$ cat src/rtl/mac_seq_divider.sv
// rtl/mac_seq_divider.sv - tick-paced restoring divider, 10-bit dividend by 4-bit divisor
module mac_seq_divider #(
    parameter int DIV = 4999
) (
    input  logic       clkin,
    input  logic       rst,
    input  logic       start,
    input  logic [9:0] dividend,
    input  logic [3:0] divisor,
    output logic       busy,
    output logic       done,
    output logic [9:0] quotient,
    output logic [3:0] remainder,
    output logic       div_by_zero
);

    localparam int TW = (DIV > 0) ? $clog2(DIV + 1) : 1;
    localparam logic [TW-1:0] DIV_T = TW'(DIV);

    typedef enum logic [1:0] {
        IDLE = 2'd0,
        RUN  = 2'd1,
        DONE = 2'd2
    } state_t;

    state_t        state;
    state_t        state_nxt;
    logic [TW-1:0] tick_cnt;
    logic          tick;
    logic [3:0]    step_cnt;
    logic          last_step;
    logic [4:0]    pr;
    logic [4:0]    pr_shift;
    logic [4:0]    pr_next;
    logic          q_bit;
    logic [9:0]    dvd_sr;
    logic [3:0]    dvs_r;
    logic [9:0]    q_sr;

    assign tick      = (tick_cnt == DIV_T);
    assign last_step = tick && (step_cnt == 4'd9);

    // One restoring step: bring down the next dividend bit, subtract if it fits.
    always_comb begin
        pr_shift = {pr[3:0], dvd_sr[9]};
        q_bit    = (pr_shift >= {1'b0, dvs_r});
        pr_next  = pr_shift;
        if (q_bit) begin
            pr_next = pr_shift - {1'b0, dvs_r};
        end
    end

    always_ff @(posedge clkin or negedge rst) begin
        if (!rst) begin
            state <= IDLE;
        end else begin
            state <= state_nxt;
        end
    end

    always_comb begin
        state_nxt = state;
        busy      = 1'b0;
        done      = 1'b0;
        case (state)
            IDLE: begin
                if (start) begin
                    state_nxt = (divisor == 4'd0) ? DONE : RUN;
                end
            end
            RUN: begin
                busy = 1'b1;
                if (last_step) begin
                    state_nxt = DONE;
                end
            end
            DONE: begin
                busy      = 1'b1;
                done      = 1'b1;
                state_nxt = IDLE;
            end
            default: state_nxt = IDLE;
        endcase
    end

    always_ff @(posedge clkin or negedge rst) begin
        if (!rst) begin
            tick_cnt    <= '0;
            step_cnt    <= 4'd0;
            pr          <= 5'd0;
            dvd_sr      <= 10'd0;
            dvs_r       <= 4'd0;
            q_sr        <= 10'd0;
            quotient    <= 10'd0;
            remainder   <= 4'd0;
            div_by_zero <= 1'b0;
        end else begin
            case (state)
                IDLE: begin
                    if (start) begin
                        dvd_sr   <= dividend;
                        dvs_r    <= divisor;
                        tick_cnt <= '0;
                        step_cnt <= 4'd0;
                        pr       <= 5'd0;
                        q_sr     <= 10'd0;
                        // Zero divisor skips the iteration and reports saturated quotient.
                        if (divisor == 4'd0) begin
                            quotient    <= 10'h3FF;
                            remainder   <= 4'd0;
                            div_by_zero <= 1'b1;
                        end
                    end
                end
                RUN: begin
                    tick_cnt <= tick ? '0 : tick_cnt + TW'(1);
                    if (tick) begin
                        pr       <= pr_next;
                        dvd_sr   <= {dvd_sr[8:0], 1'b0};
                        q_sr     <= {q_sr[8:0], q_bit};
                        step_cnt <= step_cnt + 4'd1;
                        if (step_cnt == 4'd9) begin
                            quotient    <= {q_sr[8:0], q_bit};
                            remainder   <= pr_next[3:0];
                            div_by_zero <= 1'b0;
                        end
                    end
                end
                default: begin
                end
            endcase
        end
    end

endmodule
$ cat config.mk
export PLATFORM = ihp-sg13g2
export DESIGN_NAME = mac_seq_divider
export DESIGN_NICKNAME = d
export VERILOG_FILES = /design/src/rtl/mac_seq_divider.sv
export SDC_FILE = /design/constraint.sdc
export NUM_CORES = 1
export LEC_CHECK = 0
export BUFFER_PORTS_ARGS = -buffer_cell sg13g2_buf_2
export CORE_UTILIZATION = 37
export DETAILED_ROUTE_END_ITERATION = 10
export HOLD_SLACK_MARGIN = 0.05
export PLACE_DENSITY = 0.55
export SLEW_MARGIN = 40
export SYNTH_ARGS = -nofsm -noshare
export SYNTH_HDL_FRONTEND = slang
export SYNTH_SLANG_ARGS = --single-unit
$ cat constraint.sdc
create_clock -name clkin -period 1.8 [get_ports clkin]
set_input_delay 0.18 -clock clkin [delete_from_list [all_inputs] [get_ports clkin]]
set_output_delay 0.18 -clock clkin [all_outputs]
set_load 0.005 [all_outputs]
* Word level (Yosys, flattened, before mapping) *
Index checks and enable logic that the tools add are counted.

word-level totals
  flip-flop bits (word level) = 61
  input bits = 17

cells by class
  add/subtract/negate cells = 3
  $lt $le $gt $ge = 1
  eq/ne operators = 9
  mux-type cells = 37
  reduce and logical (&&, ||, !) cells = 10

operators by type and width
  cell                                                                    count
  10-bit two-way mux                                                      6
  10-bit one-hot mux with 2 select lines                                  2
  4-bit two-way mux                                                       9
  13-bit two-way mux                                                      2
  13-bit one-hot mux with 2 select lines                                  1
  4-bit one-hot mux with 2 select lines                                   3
  9-bit two-way mux                                                       2
  9-bit one-hot mux with 2 select lines                                   1
  13-bit by 1-bit adder with 13-bit output (second input constant)        1
  13-bit equality test (second input constant)                            1
  2-bit inequality test (second input constant)                           5
  1-bit two-way mux                                                       6
  2-bit two-way mux                                                       3
  2-bit AND reduction                                                     3
  5-bit by 4-bit greater-or-equal comparator with 1-bit output            1
  5-bit AND reduction                                                     1
  4-bit by 1-bit adder with 4-bit output (second input constant)          1
  4-bit equality test (second input constant)                             1
  4-bit zero test                                                         1
  2-bit one-hot mux with 2 select lines                                   1
  4-bit subtractor                                                        1
  3-bit AND reduction                                                     1
  2-bit by 1-bit equality test with 1-bit output (second input constant)  1
  2-bit equality test (second input constant)                             1
  other kinds (5)                                                         5

* Logic depth before layout (Yosys ltp) *
Gate-level depths: netlist of run 1.

  depth in word-level cells = 5
  depth in mapped cells = 7
  depth with buffers taken out = 5

* Worst setup path after synthesis of run 1 *
No wires, ideal clock.

  kind = reg2reg
  from = reg dvs_r[1]
  to = reg remainder[0]
  data arrival time = 1.053 ns
  setup slack = 0.622 ns
  stages on the path, launching flop included = 6
  clock period less this slack = 1.178 ns
  cell sequence = dfrbpq_1 nand2b_1 a221oi_1 mux2_1 nor4_2 o21ai_1

between the ends
  longest elaborated chain between the ends = 5

RTL lines
  element                                                       RTL line  source
  start, declared                                               37        logic [3:0] dvs_r;
  start signal, assigned                                        102       dvs_r <= divisor;
  5-bit by 4-bit greater-or-equal comparator with 1-bit output  46        q_bit = (pr_shift >= {1'b0, dvs_r});
  4-bit two-way mux                                             48        if (q_bit) begin
  4-bit two-way mux                                             122       if (step_cnt == 4'd9) begin
  4-bit two-way mux                                             117       if (tick) begin
  4-bit one-hot mux with 2 select lines                         98        case (state)
  end signal, assigned                                          124       remainder <= pr_next[3:0];
  end, declared                                                 13        output logic [3:0] remainder,

No other way between the ends. The select of a mux whose other input is x is not followed.
A chain may end at the register's enable or synchronous reset.

* Worst setup path in the final report of run 1 *
  from = reg state[0]
  to = reg quotient[1]

between the ends
  longest elaborated chain between the ends = 3
  elaborated cells on any way between the ends = 9
  classes of those cells = 5 x eq/ne; 1 x mux; 3 x reduce/logical

RTL lines
  element                                                                                   RTL line  source
  start, declared                                                                           26        state_t state;
  start signal, assigned                                                                    57        state <= state_nxt;
  2-bit by 1-bit equality test with 1-bit output / 2-bit zero test (equally long branches)  98
  2-bit inequality test (no source line) / 2-bit nonzero test (equally long branches)       n/a
  5-bit AND reduction (no source line)                                                      n/a
  end signal, assigned                                                                      123       quotient <= {q_sr[8:0], q_bit};
  end, declared                                                                             12        output logic [9:0] quotient,

Parallel ways exist; a longest one is shown, timed or not.

==> impl_metrics.prom, run 1 <==
# TYPE chip_impl_metric gauge
chip_impl_info{name="hold_class",value="in2async"} 1
chip_impl_info{name="critical_path_cell_list",value="inv_1 > nor2_1 > a22oi_1 > nor2_2 > buf_2 > mux2_1"} 1
chip_impl_metric{name="final-max-slew-violation-count",unit=""} 0
chip_impl_metric{name="crit_arrival",unit="ns"} 1.78
chip_impl_metric{name="synth_compound_gate_area_share",unit="%"} 10.2
chip_impl_metric{name="totalWireLength",unit="mm"} 10.8
chip_impl_metric{name="routed-via-count",unit=""} 2612
chip_impl_metric{name="cts-htree-levels",unit=""} 4
chip_impl_metric{name="detailroute.wirelength.metal3",unit="mm"} 4.95
chip_impl_metric{name="numCtsBuffers",unit=""} 17
chip_impl_info{name="unrepaired_setup_endpoints_after_global_routing",value="false"} 1
chip_impl_metric{name="vias_in_the_first_global_route",unit=""} 2799
chip_impl_metric{name="worst_path_largest_cell_delay",unit="ns"} 0.29
chip_impl_metric{name="post-cts-setup-buffers",unit=""} 0
chip_impl_metric{name="post-place-ws",unit="ns"} 0.230
chip_impl_metric{name="synth.yosys.seq_area_share",unit="%"} 51.3
chip_impl_metric{name="post_drt_via_cell_ratio",unit=""} 6.43
chip_impl_metric{name="width_of_the_die",unit="um"} 161
chip_impl_metric{name="drc_errors",unit=""} 0
chip_impl_metric{name="synth_xor_xnor_area_share",unit="%"} 2.49
chip_impl_metric{name="io_pins",unit=""} 34
chip_impl_metric{name="io_buffers",unit=""} 33
chip_impl_metric{name="syn_std_cell_area",unit="um2"} 5830
chip_impl_metric{name="route.metal4.wl",unit="um"} 183
chip_impl_metric{name="final_net_count",unit=""} 422
chip_impl_info{name="timing.critical_path.slowest_stage_cell",value="nor2_1"} 1
chip_impl_metric{name="total_global_routing_overflow",unit=""} 0
chip_impl_info{name="post-synth-top-count-cell",value="dfrbpq_1"} 1
chip_impl_metric{name="biggest_fanout_along_the_worst_timing_path",unit=""} 8
chip_impl_metric{name="antenna_found_initial",unit=""} 0
chip_impl_metric{name="drtIter0Drc",unit=""} 132
chip_impl_metric{name="max_slew.worst_pin.slew",unit="ns"} 0.433
chip_impl_metric{name="relSlewSlack",unit="%"} 82.7
chip_impl_metric{name="rows",unit=""} 32
chip_impl_metric{name="hold-worst-slack",unit="ns"} 0.0958
chip_impl_metric{name="synth_simple_gate_area_share",unit="%"} 21.1
chip_impl_metric{name="netlist_instances",unit=""} 333
chip_impl_metric{name="synth_top_area_share",unit="%"} 51.3
chip_impl_metric{name="dieHeight",unit="um"} 161
chip_impl_metric{name="syn_to_final_growth",unit="%"} 14.7
chip_impl_metric{name="timing.final.crit_share",unit="%"} 87.3
chip_impl_info{name="synth_comb_area_leader",value="simple AND/OR/NAND/NOR gates"} 1
chip_impl_metric{name="wirelength_metal2",unit="mm"} 5.64
chip_impl_metric{name="dp_cells",unit=""} 381
chip_impl_metric{name="setup_violations",unit=""} 0
chip_impl_metric{name="powerDensity",unit="nW/um2"} 429
chip_impl_info{name="synth-main-ff-cell",value="dfrbpq_1"} 1
chip_impl_info{name="synth_top_cell_by_area",value="dfrbpq_1"} 1
chip_impl_info{name="worst_setup_path_start_kind",value="register"} 1
chip_impl_metric{name="antenna_cells",unit=""} 0
chip_impl_metric{name="timing_hold_violations_final",unit=""} 0
chip_impl_metric{name="fmaxAchievable",unit="MHz"} 636
chip_impl_metric{name="detailed_place_hpwl",unit="mm"} 8.28
chip_impl_metric{name="num-fill-cells",unit=""} 924
chip_impl_metric{name="routedWlPerCell",unit="um"} 26.6
chip_impl_metric{name="tapcell.inserted",unit=""} 0
chip_impl_info{name="clock_tree.root_cell",value="buf_4"} 1
chip_impl_metric{name="die_area",unit="um2"} 25800
chip_impl_metric{name="core_area",unit="um2"} 15100
chip_impl_metric{name="clock_period_minus_final_worst_setup_slack",unit="ns"} 1.57
chip_impl_metric{name="final.setup.worst_slack",unit="ns"} 0.229
chip_impl_metric{name="gr-usage-all-layers",unit="%"} 6.02
chip_impl_metric{name="peak_supply_drop",unit="mV"} 4.64
chip_impl_info{name="tritoncts",value="done"} 1
chip_impl_metric{name="drv_fanout",unit=""} 1
chip_impl_metric{name="wire_length_of_the_first_global_routing_pass",unit="mm"} 17.6
chip_impl_metric{name="place_congestion",unit=""} 0.491
chip_impl_info{name="status",value="finished, violations left"} 1
chip_impl_metric{name="ffs_latches_synth",unit=""} 61
chip_impl_metric{name="post_route_antenna_net_violation_count",unit=""} 0
chip_impl_metric{name="clkSinkCount",unit=""} 61
chip_impl_metric{name="drt_pass1_iterations",unit=""} 4
chip_impl_metric{name="syn-mean-instance-area",unit="um2"} 17.5
chip_impl_metric{name="post_synth_mux_area_share",unit="%"} 9.96
chip_impl_info{name="critPathKind",value="reg2reg"} 1
chip_impl_metric{name="worst_skew_pair.late_latency",unit="ns"} 0.33
chip_impl_metric{name="worst_clock_skew",unit="ns"} 0.00523
chip_impl_info{name="worst_setup_path_end_kind",value="register"} 1
chip_impl_metric{name="post_synth_num_cell_types",unit=""} 33
chip_impl_info{name="synth_common_cells",value="61 x dfrbpq_1, 41 x o21ai_1, 38 x nand3_1, 32 x mux2_1, 24 x inv_1"} 1
chip_impl_metric{name="drive_gt1_share",unit="%"} 14.8
chip_impl_metric{name="maxCapViolations",unit=""} 0
chip_impl_metric{name="maximum_number_of_pins_on_one_net_before_global_route_repair",unit=""} 17
chip_impl_info{name="failed_checks",value="max-fanout violations"} 1
chip_impl_metric{name="postSynthNetCount",unit=""} 350
chip_impl_metric{name="path_clk_slew",unit="ns"} 0.03
chip_impl_metric{name="final.setup.tns",unit="ns"} 0
chip_impl_info{name="netlist_top_cells_area",value="dfrbpq_1 51%, mux2_1 10%, o21ai_1 6.4%"} 1
chip_impl_metric{name="clock_tree.buffer_depth",unit=""} 2
chip_impl_metric{name="finalNonFillerCells",unit=""} 406
chip_impl_metric{name="crit_required",unit="ns"} 2.01
chip_impl_metric{name="leakagePower",unit="uW"} 0.560
chip_impl_metric{name="starting_density",unit="%"} 38.6
chip_impl_metric{name="synth_warnings",unit=""} 1
==> per-layer routing <==
| metal | share of wire, % | vias up | GRT usage (%) |
|---|---|---|---|
| Metal4 | 1.7 | 2 | 0.123 |
| Metal2 | 52 | 1191 | 14.6 |
| Metal1 | - | 1376 | - |
| Metal5 | 0.22 | - | 0 |
| Metal3 | 46 | 43 | 9.89 |
==> worst paths after layout <==
kind | from | endpoint | slack (ns) | cells after the start
worst max register to register | state[0] | quotient[1] | 0.23 | 6
worst max-delay path | state[0] | quotient[1] | 0.23 | 6
worst min register to register | dvd_sr[0] | dvd_sr[0] | 0.28 | 2
worst min-delay path | rst | q_sr[1] | 0.1 | 1
max in group asynchronous | rst | dvd_sr[8] | 1.17 | 3
min in group clkin | start | div_by_zero | 0.12 | 3
==> logic make-up after synthesis <==
| group | after synthesis |
|---|---|
| buffers and inverters | 39 |
| muxes | 32 |
| AOI/OAI and AO/OA | 61 |
| DFF | 61 |
| xor gates and xnor gates | 10 |
| and+or+nand+nor | 130 |
==> registers in the layout, indices dropped and copies added, names as in the netlist <==
register     count
div_by_zero      1
dvd_sr          10
dvs_r            4
pr               4
q_sr             9
quotient        10
remainder        4
state            2
step_cnt         4
tick_cnt        13
==> placed cells by master (no fill, tap or decap), types with 8 or more instances in the layout <==
master,instances
a21oi_1,8
buf_1,29
buf_2,34
buf_8,16
dfrbpq_1,61
inv_1,27
mux2_1,32
nand2_1,13
nand2b_1,13
nand3_1,38
nand4_1,10
nor2_1,19
nor4_1,9
o21ai_1,41
==> power breakdown <==
group / internal [uW] / switching (uW)
clock: 673 / 389
sequential: 1750 / 3.81
combinational: 28.0 / 28.4
total: 2450 / 421
==> metrics by stage <==
stage          util (%)  total power [uW]  area (um2)
6_report           44.3              2870        6680
5_1_grt            44.3              2950        6680
4_1_cts            44.3              2890        6680
3_5_place_dp       41.0              1820        6190
3_3_place_gp       41.0              1810        6190
2_1_floorplan         -              1780        5830
==> critical path, delay by kind of cell (launching register included) <==
kind	cells	cell delay, ns
DFF	1	0.25
and+or+nand+nor	2	0.48
buffers and inverters	2	0.27
AOI/OAI and AO/OA	1	0.25
muxes	1	0.19
==> timing repair <==
item,CTS,global route
hold buffers,5,0
hold endpoints to repair,5,0
gates resized for setup,0,0
==> final cells by class <==
cell class	instances	area (um2)	share of cell area [%]
Clock buffer	17	392	5.86
Sequential cell	61	2990	44.7
Clock inverter	3	16.3	0.244
Inverter	24	131	1.95
Timing Repair Buffer	68	601	8.99
Multi-Input combinational cell	233	2550	38.2
Power figures use the tool's default switching activity.
==> run 2: changes to the inputs <==
Settings changed: CTS_BUF_LIST set to sg13g2_buf_4.
==> run 2 against run 1 <==
  * The flow still finishes with violations (max-fanout violations)
  * Setup slack gained 0.0023 ns
  * Die area is the same
  * Maximum frequency grew 0.15%
  * Core utilization shrank 1.2 points
  * Clock power shrank 37%
  * Sequential share of layout area grew 1.2 points
  * Wire length shrank 0.64%
  * Clock skew grew 0.00051 ns
  * Register-to-register slack is essentially flat
  * Hold slack is essentially flat
  * Via count grew 0.11%
  * Critical path type unchanged
==> impl_metrics.prom, run 2 (synthesized netlist as in run 1, its figures left out) <==
# TYPE chip_impl_metric gauge
chip_impl_metric{name="drive_gt1_share",unit="%"} 14.9
chip_impl_info{name="status",value="finished, violations left"} 1
chip_impl_metric{name="postLayoutCellArea",unit="um2"} 6500
chip_impl_metric{name="routedWlPerCell",unit="um"} 26.6
chip_impl_metric{name="path_clk_slew",unit="ns"} 0.04
chip_impl_metric{name="clkSinkCount",unit=""} 61
chip_impl_metric{name="timing.final.crit_share",unit="%"} 87.2
chip_impl_info{name="unrepaired_setup_endpoints_after_global_routing",value="false"} 1
chip_impl_metric{name="dieHeight",unit="um"} 161
chip_impl_metric{name="totalWireLength",unit="mm"} 10.7
chip_impl_metric{name="max_slew.worst_pin.slew",unit="ns"} 0.440
chip_impl_metric{name="maxCapViolations",unit=""} 0
chip_impl_metric{name="worst_skew_pair.late_latency",unit="ns"} 0.28
chip_impl_metric{name="width_of_the_die",unit="um"} 161
chip_impl_info{name="worst_setup_path_start_kind",value="register"} 1
chip_impl_metric{name="powerDensity",unit="nW/um2"} 380
chip_impl_info{name="hold_class",value="in2reg"} 1
chip_impl_metric{name="peak_supply_drop",unit="mV"} 4.69
chip_impl_info{name="worst_setup_path_end_kind",value="register"} 1
chip_impl_metric{name="wire_length_of_the_first_global_routing_pass",unit="mm"} 17.5
chip_impl_info{name="failed_checks",value="max-fanout violations"} 1
chip_impl_metric{name="final_net_count",unit=""} 420
chip_impl_metric{name="rows",unit=""} 32
chip_impl_metric{name="largest_reg_flops",unit=""} 13
chip_impl_metric{name="die_area",unit="um2"} 25800
chip_impl_metric{name="maximum_number_of_pins_on_one_net_before_global_route_repair",unit=""} 17
chip_impl_metric{name="tapcell.inserted",unit=""} 0
chip_impl_metric{name="clock_period_minus_final_worst_setup_slack",unit="ns"} 1.57
chip_impl_metric{name="drtIter0Drc",unit=""} 106
chip_impl_metric{name="io_buffers",unit=""} 33
chip_impl_metric{name="antenna_found_initial",unit=""} 0
chip_impl_metric{name="timing_hold_violations_final",unit=""} 0
chip_impl_metric{name="drv_fanout",unit=""} 1
chip_impl_metric{name="cts.hold.buffers_added",unit=""} 0
chip_impl_info{name="tritoncts",value="done"} 1
chip_impl_metric{name="core_area",unit="um2"} 15100
chip_impl_metric{name="relSlewSlack",unit="%"} 82.5
chip_impl_info{name="final_cell_mix",value="61 x dfrbpq_1, 41 x o21ai_1, 38 x nand3_1, 34 x buf_2, 32 x mux2_1"} 1
chip_impl_metric{name="detailed_place_hpwl",unit="mm"} 8.28
chip_impl_metric{name="post_route_antenna_net_violation_count",unit=""} 0
chip_impl_metric{name="hold_depth",unit=""} 2
chip_impl_metric{name="final-max-slew-violation-count",unit=""} 0
chip_impl_metric{name="drt_pass1_iterations",unit=""} 4
chip_impl_metric{name="post-cts-setup-buffers",unit=""} 0
chip_impl_metric{name="worst_path_largest_cell_delay",unit="ns"} 0.29
chip_impl_metric{name="syn_to_final_growth",unit="%"} 11.6
chip_impl_metric{name="final.setup.tns",unit="ns"} 0
chip_impl_metric{name="biggest_fanout_along_the_worst_timing_path",unit=""} 8
chip_impl_metric{name="io_pins",unit=""} 34
chip_impl_metric{name="gr-usage-all-layers",unit="%"} 5.95
chip_impl_metric{name="fmaxAchievable",unit="MHz"} 637
chip_impl_metric{name="numCtsBuffers",unit=""} 17
chip_impl_info{name="biggestRegsByFlops",value="tick_cnt (13), dvd_sr (10), quotient (10)"} 1
chip_impl_metric{name="starting_density",unit="%"} 38.6
chip_impl_metric{name="setup_violations",unit=""} 0
chip_impl_metric{name="clock_tree.buffer_depth",unit=""} 2
chip_impl_info{name="critical_path.startpoint",value="state[0]"} 1
chip_impl_info{name="layout_commonest_cell",value="dfrbpq_1"} 1
chip_impl_metric{name="crit_required",unit="ns"} 1.96
chip_impl_metric{name="crit_arrival",unit="ns"} 1.73
chip_impl_metric{name="ff2ff_path_depth",unit=""} 6
chip_impl_metric{name="total_global_routing_overflow",unit=""} 0
chip_impl_info{name="hold_path_startpoint",value="divisor[0]"} 1
chip_impl_metric{name="antenna_cells",unit=""} 0
chip_impl_info{name="critical_path_cell_list",value="inv_1 > nor2_1 > a22oi_1 > nor2_2 > buf_2 > mux2_1"} 1
chip_impl_metric{name="cts_resized",unit=""} 0
chip_impl_metric{name="leakagePower",unit="uW"} 0.564
chip_impl_metric{name="num-fill-cells",unit=""} 944
chip_impl_info{name="critPathKind",value="reg2reg"} 1
chip_impl_metric{name="vias_in_the_first_global_route",unit=""} 2771
chip_impl_info{name="top_register",value="tick_cnt"} 1
chip_impl_metric{name="detailed_place.area",unit="um2"} 6190
chip_impl_metric{name="drc_errors",unit=""} 0
chip_impl_info{name="timing.critical_path.slowest_stage_cell",value="nor2_1"} 1
chip_impl_metric{name="routed-via-count",unit=""} 2615
chip_impl_info{name="critical_path.reg2reg.startpoint",value="state[0]"} 1
chip_impl_metric{name="worst_clock_skew",unit="ns"} 0.00573
chip_impl_metric{name="cts-htree-levels",unit=""} 4
chip_impl_metric{name="place_congestion",unit=""} 0.491
chip_impl_info{name="clock_tree.root_cell",value="buf_4"} 1
chip_impl_metric{name="post_drt_via_cell_ratio",unit=""} 6.47
==> run 2: worst paths after layout <==
path	end	slack, ns
max in group asynchronous	dvd_sr[8]	1.12
max reg2reg	quotient[1]	0.23
min	dvs_r[0]	0.1
max	quotient[1]	0.23
min in group asynchronous	q_sr[2]	0.15
min reg2reg	dvd_sr[0]	0.29
==> run 2: worst max-delay path, delay by kind of cell, from the launching register on <==
family | cells | cell delay (ns)
buffers and inverters | 2 | 0.28
AO/OA/AOI/OAI | 1 | 0.25
multiplexers | 1 | 0.19
AND/OR/NAND/NOR | 2 | 0.47
flip-flops | 1 | 0.26
==> run 2: final cells by class <==
type                    instances  area [um2]  share of cell area [%]
inverters                      24         131                    2.01
clock buffers                  17         247                    3.79
flip-flops and latches         61        2990                    45.9
clock inverters                 3        16.3                   0.251
multi-input cells             233        2550                    39.3
repair buffers                 66         568                    8.73
==> run 2: metrics by stage <==
step | util (%) | hold WS (ns) | std cells | power (uW) | setup WS [ns]
after floorplan | - | 0.265 | 333 | 1780 | 0.622
after global placement | 41.0 | 0.274 | 381 | 1810 | 0.311
after detailed placement | 41.0 | 0.280 | 381 | 1820 | 0.230
after CTS | 42.8 | 0.0558 | 401 | 2480 | 0.223
after global routing | 43.1 | 0.0740 | 404 | 2550 | 0.0959
final | 43.1 | 0.0958 | 404 | 2470 | 0.231
==> run 2: report_power, final <==
group          internal (uW)  switching (uW)
clock                    347             322
sequential              1740            3.78
combinational           25.7            28.1
==> run 2: metal layers <==
metal   GRT usage, %  vias up  wire (um)
Metal5             0        -          0
Metal4         0.105        0        217
Metal3          9.95       47       4970
Metal2          14.2     1199       5540
Metal1             -     1369          -
==> run 3: changes to the inputs <==
Settings changed: CELL_PAD_IN_SITES_DETAIL_PLACEMENT set to 1, CELL_PAD_IN_SITES_GLOBAL_PLACEMENT set to 2, PLACE_DENSITY 0.55 to 0.76, SLEW_MARGIN 40 to 0.
==> run 3 against run 2 <==
  * The run still ends with max-fanout violations unresolved
  * Flip-flop and latch count unchanged
  * Design area rose by 0.20%
  * Highest routed layer unchanged
  * Sequential power barely moved
  * Critical path type unchanged
  * Hold slack lost 0.020 ns
  * Largest cell class unchanged
==> impl_metrics.prom, run 3 (synthesized netlist as in run 1, its figures left out) <==
# TYPE chip_impl_metric gauge
chip_impl_info{name="status",value="finished, violations left"} 1
chip_impl_info{name="failed_checks",value="max-fanout violations"} 1
chip_impl_metric{name="die_area",unit="um2"} 25800
chip_impl_info{name="biggestRegsByFlops",value="tick_cnt (13), dvd_sr (10), quotient (10)"} 1
chip_impl_metric{name="vias_in_the_first_global_route",unit=""} 2924
chip_impl_metric{name="leakagePower",unit="uW"} 0.533
chip_impl_metric{name="clkSinkCount",unit=""} 61
chip_impl_metric{name="syn_to_final_growth",unit="%"} 11.8
chip_impl_metric{name="cts-htree-levels",unit=""} 4
chip_impl_metric{name="multi_input_comb_area",unit="um2"} 2550
chip_impl_metric{name="internal_power",unit="uW"} 2110
chip_impl_metric{name="pwr-share-clk",unit="%"} 27.4
chip_impl_metric{name="dieHeight",unit="um"} 161
chip_impl_metric{name="power_frac_seq",unit="%"} 70.5
chip_impl_metric{name="max_slew.worst_pin.slew",unit="ns"} 0.391
chip_impl_metric{name="io_buffers",unit=""} 33
chip_impl_metric{name="place_congestion",unit=""} 0.479
chip_impl_metric{name="drive_gt1_share",unit="%"} 15.0
chip_impl_info{name="tritoncts",value="done"} 1
chip_impl_info{name="worst_setup_path_end_kind",value="register"} 1
chip_impl_metric{name="drc_errors",unit=""} 0
chip_impl_metric{name="width_of_the_die",unit="um"} 161
chip_impl_metric{name="route.metal4.wl",unit="um"} 148
chip_impl_metric{name="peak_supply_drop",unit="mV"} 4.80
chip_impl_metric{name="powerDensity",unit="nW/um2"} 380
chip_impl_metric{name="netSwitchingPower",unit="uW"} 364
chip_impl_metric{name="fmaxAchievable",unit="MHz"} 656
chip_impl_metric{name="crit_arrival",unit="ns"} 1.69
chip_impl_metric{name="io_pins",unit=""} 34
chip_impl_metric{name="starting_density",unit="%"} 38.6
chip_impl_metric{name="clock_tree.buffer_depth",unit=""} 2
chip_impl_metric{name="post_drt_via_cell_ratio",unit=""} 6.58
chip_impl_metric{name="path_clk_slew",unit="ns"} 0.05
chip_impl_metric{name="drtIter0Drc",unit=""} 71
chip_impl_metric{name="crit_required",unit="ns"} 1.97
chip_impl_metric{name="p_comb_share",unit="%"} 2.1
chip_impl_metric{name="final_net_count",unit=""} 422
chip_impl_metric{name="setup_violations",unit=""} 0
chip_impl_info{name="worst_setup_path_start_kind",value="register"} 1
chip_impl_info{name="clock_tree.root_cell",value="buf_4"} 1
chip_impl_metric{name="final-max-slew-violation-count",unit=""} 0
chip_impl_metric{name="maximum_number_of_pins_on_one_net_before_global_route_repair",unit=""} 17
chip_impl_metric{name="num-fill-cells",unit=""} 1037
chip_impl_metric{name="clock_period_minus_final_worst_setup_slack",unit="ns"} 1.52
chip_impl_metric{name="core_area",unit="um2"} 15100
chip_impl_metric{name="final.setup.tns",unit="ns"} 0
chip_impl_metric{name="post-cts-setup-buffers",unit=""} 0
chip_impl_metric{name="wirelength_metal2",unit="mm"} 6.24
chip_impl_metric{name="total_global_routing_overflow",unit=""} 0
chip_impl_metric{name="routedWlPerCell",unit="um"} 28.7
chip_impl_metric{name="sw_frac_of_total",unit="%"} 14.7
chip_impl_info{name="highest-signal-layer",value="Metal4"} 1
chip_impl_metric{name="worst_clock_skew",unit="ns"} 0.0102
chip_impl_info{name="unrepaired_setup_endpoints_after_global_routing",value="false"} 1
chip_impl_metric{name="antenna_found_initial",unit=""} 0
chip_impl_metric{name="biggest_fanout_along_the_worst_timing_path",unit=""} 8
chip_impl_metric{name="drv_fanout",unit=""} 1
chip_impl_metric{name="totalWireLength",unit="mm"} 11.7
chip_impl_metric{name="post_route_antenna_net_violation_count",unit=""} 0
chip_impl_metric{name="gr-usage-all-layers",unit="%"} 6.46
chip_impl_info{name="hold_class",value="in2reg"} 1
chip_impl_metric{name="timing_hold_violations_final",unit=""} 0
chip_impl_metric{name="detailroute.wirelength.metal3",unit="mm"} 5.27
chip_impl_metric{name="routed-via-count",unit=""} 2672
chip_impl_metric{name="largest_reg_flops",unit=""} 13
chip_impl_metric{name="regToRegSetupSlack",unit="ns"} 0.28
chip_impl_info{name="critPathKind",value="reg2reg"} 1
chip_impl_metric{name="drt_pass1_iterations",unit=""} 4
chip_impl_metric{name="wire_length_of_the_first_global_routing_pass",unit="mm"} 18.9
chip_impl_metric{name="relSlewSlack",unit="%"} 84.4
chip_impl_metric{name="detailed_place_hpwl",unit="mm"} 8.84
chip_impl_info{name="top_register",value="tick_cnt"} 1
chip_impl_metric{name="numCtsBuffers",unit=""} 17
chip_impl_metric{name="rows",unit=""} 32
chip_impl_metric{name="final-seq-area",unit="um2"} 2990
chip_impl_metric{name="hold-worst-slack",unit="ns"} 0.0758
chip_impl_info{name="layout_commonest_cell",value="dfrbpq_1"} 1
chip_impl_metric{name="maxCapViolations",unit=""} 0
chip_impl_info{name="final_cell_mix",value="61 x dfrbpq_1, 41 x o21ai_1, 38 x nand3_1, 34 x buf_2"} 1
chip_impl_metric{name="tapcell.inserted",unit=""} 0
chip_impl_metric{name="worst_skew_pair.late_latency",unit="ns"} 0.29
chip_impl_metric{name="antenna_cells",unit=""} 0
chip_impl_metric{name="timing.final.crit_share",unit="%"} 84.7
-- run 3: cell count changes in the layout (fill, tap and decap cells not counted), sizes merged --
| cell | previous run | this run |
|---|---|---|
| dlygate4sd3 | 3 | 1 |
| buf | 80 | 84 |
-- run 3: layer usage --
layer / GRT usage (%) / up-vias
Metal5: 0 / -
Metal4: 0.0879 / 0
Metal3: 10.5 / 36
Metal2: 15.9 / 1258
Metal1: - / 1378
-- run 3: metrics by stage --
stage               cells  total power [uW]  worst slack, ns  instance area (um2)  util [%]
global route          406              2560            0.124                 6520      43.2
detailed placement    385              1820            0.294                 6240      41.3
finish                406              2480            0.276                 6520      43.2
CTS                   406              2500            0.280                 6520      43.2
global placement      385              1820            0.310                 6240      41.3
floorplan             333              1780            0.622                 5830         -
-- run 3: timing repair --
action,in CTS,in global routing
setup endpoints to repair,0,0
hold buffers,1,0
resized for setup,0,0
endpoints found under the hold margin,1,0
-- run 3: path summary, 6_finish.rpt --
check	start	to	cells after the start
setup reg to reg	state[0]	dvd_sr[1]	6
hold reg to reg	dvd_sr[0]	dvd_sr[0]	2
hold / removal	dividend[0]	dvd_sr[0]	3
setup / recovery	state[0]	dvd_sr[1]	6
min in group asynchronous	rst	step_cnt[3]	1
max in group asynchronous	rst	dvd_sr[9]	3
-- run 3: power groups by stage --
stage | sequential [uW] | combinational [uW] | clock (uW)
2_1_floorplan | 1760 | 12.7 | 0
3_3_place_gp | 1760 | 50.5 | 0
3_5_place_dp | 1770 | 51.1 | 0
4_1_cts | 1750 | 52.9 | 702
5_1_grt | 1750 | 57.6 | 753
6_report | 1750 | 52.0 | 680
-- run 3: layout make-up --
cell class | count | share of cell area [%]
sequential | 61 | 45.9
multi-input combinational | 233 | 39.2
timing repair buffer | 68 | 8.91
clock buffer | 17 | 3.79
inverter | 24 | 2.00
clock inverter | 3 | 0.251
-- run 3: worst max-delay path, cell delays in order, from the launching register on --
cell and delay (ns):
dfrbpq_1 0.27, inv_1 0.10, nor2_1 0.19, buf_1 0.24, buf_1 0.26, mux2_1 0.21, mux2_1 0.12
